[src/rtl/mc_pkg.sv]
// Shared types and decode constants for the multicycle controller.
package mc_pkg;

    localparam int unsigned XLEN    = 32;
    localparam int unsigned STATE_W = 3;
    localparam int unsigned OPC_W   = 6;
    localparam int unsigned CNT_W   = 32;

    // Controller states; encodings are visible on the debug port.
    typedef enum logic [STATE_W-1:0] {
        S_IDLE = 3'd0,
        S_IF   = 3'd1,
        S_ID   = 3'd2,
        S_EX   = 3'd3,
        S_MEM  = 3'd4,
        S_WB   = 3'd5,
        S_HALT = 3'd6
    } state_t;

    // Primary opcodes, instr[31:26].
    localparam logic [OPC_W-1:0] OP_ARI = 6'h00;
    localparam logic [OPC_W-1:0] OP_LUI = 6'h05;
    localparam logic [OPC_W-1:0] OP_MEM = 6'h0A;
    localparam logic [OPC_W-1:0] OP_BNE = 6'h17;

    // Sub-opcodes below the primary opcode.
    localparam logic [10:0] SUB_ADD_W   = 11'h020;  // instr[25:15]
    localparam logic [3:0]  SUB_ADDI_W  = 4'hA;     // instr[25:22]
    localparam logic        SUB_LU12I_W = 1'b0;     // instr[25]
    localparam logic [3:0]  SUB_LD_W    = 4'h2;     // instr[25:22]
    localparam logic [3:0]  SUB_ST_W    = 4'h6;     // instr[25:22]

    // Per-cycle datapath control strobes produced by the FSM.
    typedef struct packed {
        logic mem_req;
        logic mem_we;
        logic ir_we;
        logic ab_we;
        logic alu_out_we;
        logic mdr_we;
        logic rf_we;
        logic pc_we;
        logic pc_sel;
        logic retire;
    } ctl_t;

    // Primary opcode field of an instruction word.
    function automatic logic [OPC_W-1:0] opcode(input logic [XLEN-1:0] w);
        return w[31:26];
    endfunction

endpackage

[src/rtl/mc_classify.sv]
// Combinational instruction classifier for the supported subset.
module mc_classify
    import mc_pkg::*;
(
    input  logic [XLEN-1:0] instr,
    output logic            legal,
    output logic            is_ld,
    output logic            is_st,
    output logic            is_br,
    output logic            is_wb
);

    logic [OPC_W-1:0] op;
    logic             is_add;
    logic             is_addi;
    logic             is_lui;
    logic             unused_low;

    assign op         = opcode(instr);
    // Register/immediate fields play no part in sequencing.
    assign unused_low = ^instr[14:0];

    // Match each supported encoding and derive the class flags.
    always_comb begin
        is_add  = (op == OP_ARI) && (instr[25:15] == SUB_ADD_W);
        is_addi = (op == OP_ARI) && (instr[25:22] == SUB_ADDI_W);
        is_lui  = (op == OP_LUI) && (instr[25]    == SUB_LU12I_W);
        is_ld   = (op == OP_MEM) && (instr[25:22] == SUB_LD_W);
        is_st   = (op == OP_MEM) && (instr[25:22] == SUB_ST_W);
        is_br   = (op == OP_BNE);
        is_wb   = is_add || is_addi || is_lui || is_ld;
        legal   = is_wb || is_st || is_br;
    end

endmodule

[src/rtl/mc_ctrl.sv]
// Multicycle CPU control FSM with retire counter and sticky illegal flag.
module mc_ctrl
    import mc_pkg::*;
(
    input  logic               clk,
    input  logic               rst,
    input  logic               run,
    input  logic [XLEN-1:0]    instr,
    input  logic               br_taken,
    input  logic               mem_ack,
    output logic               mem_req,
    output logic               mem_we,
    output logic               ir_we,
    output logic               ab_we,
    output logic               alu_out_we,
    output logic               mdr_we,
    output logic               rf_we,
    output logic               pc_we,
    output logic               pc_sel,
    output logic [STATE_W-1:0] state_o,
    output logic               illegal,
    output logic               retire,
    output logic [CNT_W-1:0]   retired_cnt
);

    state_t state;
    state_t state_next;
    ctl_t   ctl;
    logic   legal;
    logic   is_ld;
    logic   is_st;
    logic   is_br;
    logic   is_wb;
    logic   set_illegal;
    logic   retire_now;

    mc_classify u_classify (
        .instr (instr),
        .legal (legal),
        .is_ld (is_ld),
        .is_st (is_st),
        .is_br (is_br),
        .is_wb (is_wb)
    );

    // State register.
    always_ff @(posedge clk) begin
        if (rst) begin
            state <= S_IDLE;
        end else begin
            state <= state_next;
        end
    end

    // Sticky illegal-instruction flag, cleared only by reset.
    always_ff @(posedge clk) begin
        if (rst) begin
            illegal <= 1'b0;
        end else if (set_illegal) begin
            illegal <= 1'b1;
        end
    end

    // Retired-instruction counter, wraps naturally.
    always_ff @(posedge clk) begin
        if (rst) begin
            retired_cnt <= '0;
        end else if (ctl.retire) begin
            retired_cnt <= retired_cnt + CNT_W'(1);
        end
    end

    // Next-state and control strobes; PC only moves in the retiring cycle.
    always_comb begin
        state_next  = state;
        ctl         = '0;
        set_illegal = 1'b0;
        retire_now  = 1'b0;

        case (state)
            S_IDLE: begin
                if (run) begin
                    state_next = S_IF;
                end
            end
            S_IF: begin
                ctl.mem_req = 1'b1;
                if (mem_ack) begin
                    ctl.ir_we  = 1'b1;
                    state_next = S_ID;
                end
            end
            S_ID: begin
                ctl.ab_we = 1'b1;
                if (legal) begin
                    state_next = S_EX;
                end else begin
                    state_next  = S_HALT;
                    set_illegal = 1'b1;
                end
            end
            S_EX: begin
                ctl.alu_out_we = 1'b1;
                if (is_br) begin
                    retire_now = 1'b1;
                    ctl.pc_sel = br_taken;
                end else if (is_ld || is_st) begin
                    state_next = S_MEM;
                end else if (is_wb) begin
                    state_next = S_WB;
                end else begin
                    // Instruction word changed after decode; park safely.
                    state_next = S_HALT;
                end
            end
            S_MEM: begin
                ctl.mem_req = 1'b1;
                ctl.mem_we  = is_st;
                if (mem_ack) begin
                    if (is_ld) begin
                        ctl.mdr_we = 1'b1;
                        state_next = S_WB;
                    end else begin
                        retire_now = 1'b1;
                    end
                end
            end
            S_WB: begin
                ctl.rf_we  = 1'b1;
                retire_now = 1'b1;
            end
            S_HALT: begin
                state_next = S_HALT;
            end
            default: begin
                state_next = S_IDLE;
            end
        endcase

        // run is only consulted at the instruction boundary.
        if (retire_now) begin
            ctl.pc_we  = 1'b1;
            ctl.retire = 1'b1;
            state_next = run ? S_IF : S_IDLE;
        end

        // Reset silences every strobe in the same cycle.
        if (rst) begin
            ctl         = '0;
            set_illegal = 1'b0;
            state_next  = S_IDLE;
        end
    end

    assign mem_req    = ctl.mem_req;
    assign mem_we     = ctl.mem_we;
    assign ir_we      = ctl.ir_we;
    assign ab_we      = ctl.ab_we;
    assign alu_out_we = ctl.alu_out_we;
    assign mdr_we     = ctl.mdr_we;
    assign rf_we      = ctl.rf_we;
    assign pc_we      = ctl.pc_we;
    assign pc_sel     = ctl.pc_sel;
    assign retire     = ctl.retire;
    assign state_o    = STATE_W'(state);

endmodule

[config.mk]
export PLATFORM = ihp-sg13g2
export DESIGN_NAME = mc_ctrl
export DESIGN_NICKNAME = d
export VERILOG_FILES = /design/src/rtl/mc_pkg.sv /design/src/rtl/mc_classify.sv /design/src/rtl/mc_ctrl.sv
export SDC_FILE = /design/constraint.sdc
export NUM_CORES = 1
export LEC_CHECK = 0
export BUFFER_PORTS_ARGS = -buffer_cell sg13g2_buf_2
export CAP_MARGIN = 25
export CORE_AREA = 35 35 152 155
export DETAILED_ROUTE_END_ITERATION = 7
export DIE_AREA = 0 0 187 190
export GPL_TIMING_DRIVEN = 1
export PLACE_DENSITY = 0.55
export SKIP_LAST_GASP = 1
export SLEW_MARGIN = 30
export SYNTH_ARGS = -nofsm -noshare
export SYNTH_HDL_FRONTEND = slang
export SYNTH_HIERARCHICAL = 1
export SYNTH_SLANG_ARGS = --single-unit
[constraint.sdc]
create_clock -name clk -period 3.9 [get_ports clk]
set_clock_uncertainty 0.05 [all_clocks]
set_input_delay 0.585 -clock clk [delete_from_list [all_inputs] [get_ports clk]]
set_output_delay 0.585 -clock clk [all_outputs]
set_load 0.02 [all_outputs]
==> flow_summary.toml <==
[run_status]
status = "finished, final reports clean"

[cts]
cts-root-buf = "buf_4"
htree_levels = 3
clock_latency_ns = 0.23
cts_setup_buffers = 0
hold_buffers = 0
cts_num_sinks = 36
path_clk_slew_ns = 0.04
cts_tree = "built"
clock_path_buffers = 2
cts_buffers = 9
cts-resized-gates = 0

[synth]
yosys_warnings = 4
ys_ff_latch = 36
synth_top_area_cell = "dfrbpq_1"
netlist_area_mm2 = 0.004010
synthCells = 262
syn_avg_cell_area_um2 = 15.30
seq_area_frac_synth_pct = 43.98
synth_area_leaders = "dfrbpq_1 44%, or3_1 8.2%, o21ai_1 7.9%"
synthDistinctLibCells = 32
synth_top_area_share_pct = 43.98

[die]
tap_cells = 0
die_x_um = 187
die_y_um = 190
rows = 31
die_area_mm2 = 0.03553
io_pins = 83
initial_core_util_pct = 29.34
core-area_mm2 = 0.01367

[final_layout]
mostFrequentLayoutCells = "67 x buf_2, 36 x dfrbpq_1, 36 x tiehi"
post-route-util_pct = 36.61
regArea_mm2 = 0.001764
antennaDiodeCount = 0
multi_input_area_mm2 = 0.002043
fillers = 940
syn_to_final_growth_pct = 24.80
drive_gt1_share_pct = 22.16
layout_commonest_cell = "buf_2"
stdcell_count = 379
fin_area_mm2 = 0.005004
final_nets = 414

[critical_path]
reg2reg_depth = 8
arrival_ns = 1.86
cp-start-kind = "input pin"
critical_path_class = "input pin to output port"
crit_family = "simple AND/OR/NAND/NOR gates"
cp_slowest_cell = "a21oi_1"
r2r-end = "retired_cnt[25]"
crit_fanout = 7
end_kind = "output port"
crit_chain = "buf_2, nand2_1, nor3_1, and3_1, nand3b_1, a21oi_1, nor2_1, nor2_1, buf_2"
cp_num_buf_inv = 2
rr_startpoint = "state_o[1]"
critPathRequiredTime_ns = 3.26
cpPeakStageDelay_ns = 0.25
regToRegSetupSlack_ns = 2.03

[placed_design]
dpl_worst_slack_ns = 1.385
place_inst = 366
gp_congestion = 0.5014
dp_hpwl_mm = 7.847
place_area_mm2 = 0.004852
portBuffers = 67

[power_and_ir_drop]
seqPwrFrac_pct = 67.8
p_int_mw = 0.6200
p_switching_mw = 0.1335
pwr-share-clk_pct = 23.3
vdd_drop_max_mv = 1.650
p_total_mw = 0.7540
p_comb_share_pct = 8.8
p_leak_nw = 548.8
swShare_pct = 17.70
p_per_area_mw_per_mm2 = 150.7

[grt]
grt_pass1_vias = 2189
grt-ovfl-total = 0
grt_util_metal4_pct = 0
grt_max_degree = 9
track_usage_pct = 3.743
busiest_layer = "Metal2"
grtUsagemetal2_pct = 9.732
grt_pass1_wl_mm = 14.66
grt_util_metal3_pct = 5.623
antenna_found_initial = 0

[timing]
slew_viol_final = 0
drv_fanout = 0
hold_ws_ns = 0.2391
fin_crit_sh_pct = 64.10
grt_setup_unrepaired = "false"
hold_violations = 0
setup_tns_ns = 0
layout_setup_ws_ns = 1.400
finalCriticalPeriod_ns = 2.500
worstMarginPinSlew_ns = 0.4270
maxSlewHeadroom_pct = 82.97
setup_viol = 0
fmax_mhz = 400.0

[detailed_routing]
wl_per_cell_um = 25.36
ant_nets = 0
vias = 2104
drcViolationCount = 0
viasPerCell = 5.551
drt-pass1-iter-count = 4
drt-initial-drc-count = 82
wirelength_mm = 9.613

[min_path]
min_path_type = "flip-flop to flip-flop"
min_from = "illegal"
whs_path_depth = 2
whs_endpoint = "illegal"

[job]
maxCapViolCount = 0
-- power by group through the flow --
stage          combinational, mW  clock [mW]  sequential (mW)
2_1_floorplan             0.0399           0            0.519
3_3_place_gp              0.0668           0            0.517
3_5_place_dp              0.0673           0            0.518
4_1_cts                   0.0676       0.183            0.511
5_1_grt                   0.0745       0.201            0.512
6_report                  0.0664       0.176            0.512
-- worst max-delay path by stage --
stage                          from      to  slack, ns  cells after the start
after floorplan           instr[28]  retire       1.58                      8
after global placement    instr[29]  retire       1.39                      8
after detailed placement  instr[28]   pc_we       1.38                      9
after CTS                 instr[28]   pc_we       1.38                      9
after global routing      instr[28]  retire       1.23                      9
final                     instr[28]   pc_we       1.40                      9
-- layout make-up --
| type | count | share of cell area, % |
|---|---|---|
| inverter | 11 | 1.197 |
| tie | 36 | 5.221 |
| timing repair buffer | 83 | 14.47 |
| sequential | 36 | 35.24 |
| multi-input combinational | 200 | 40.83 |
| clock buffer | 9 | 2.611 |
| clock inverter | 4 | 0.4351 |
-- logic make-up (layout without fill, tap and decap cells) --
family | after synthesis | in the layout | synth area share (%)
buffers and inverters | 25 | 107 | 4.887
XOR/XNOR | 7 | 7 | 2.534
AO/OA/AOI/OAI | 71 | 71 | 16.24
flip-flops | 36 | 36 | 43.98
other | 1 | 36 | 0.1810
AND/OR/NAND/NOR | 122 | 122 | 32.17
-- cells in the mapped netlist, drive strengths merged --
cell type,instances
nor2b,2
nand2b,6
a22oi,2
nand4,7
inv,11
nor2,15
tiehi,1
or3,28
nor4,7
or2,3
nand3b,3
nor3,9
xor2,2
a21o,1
and4,5
and3,3
o21ai,35
nand2,15
or4,2
xnor2,5
nand3,15
a21oi,33
buf,14
dfrbpq,36
and2,2
-- layer usage --
layer,wire (µm),up-vias
Metal5,0,-
Metal4,65,0
Metal3,3964,14
Metal2,5583,912
Metal1,-,1178
-- flip-flops by register name, indices dropped and copies added, names as in the netlist --
| name | count |
|---|---|
| illegal | 1 |
| retired_cnt | 32 |
| state_o | 3 |
-- worst register-to-register path: cells and delay by family (launching register included) --
kind / cells / stage delay [ns]
buffers and inverters: 4 / 0.65
DFF: 1 / 0.23
AOI/OAI and AO/OA: 2 / 0.29
and+or+nand+nor: 2 / 0.54
No activity file was read; power rests on OpenSTA's default activity.
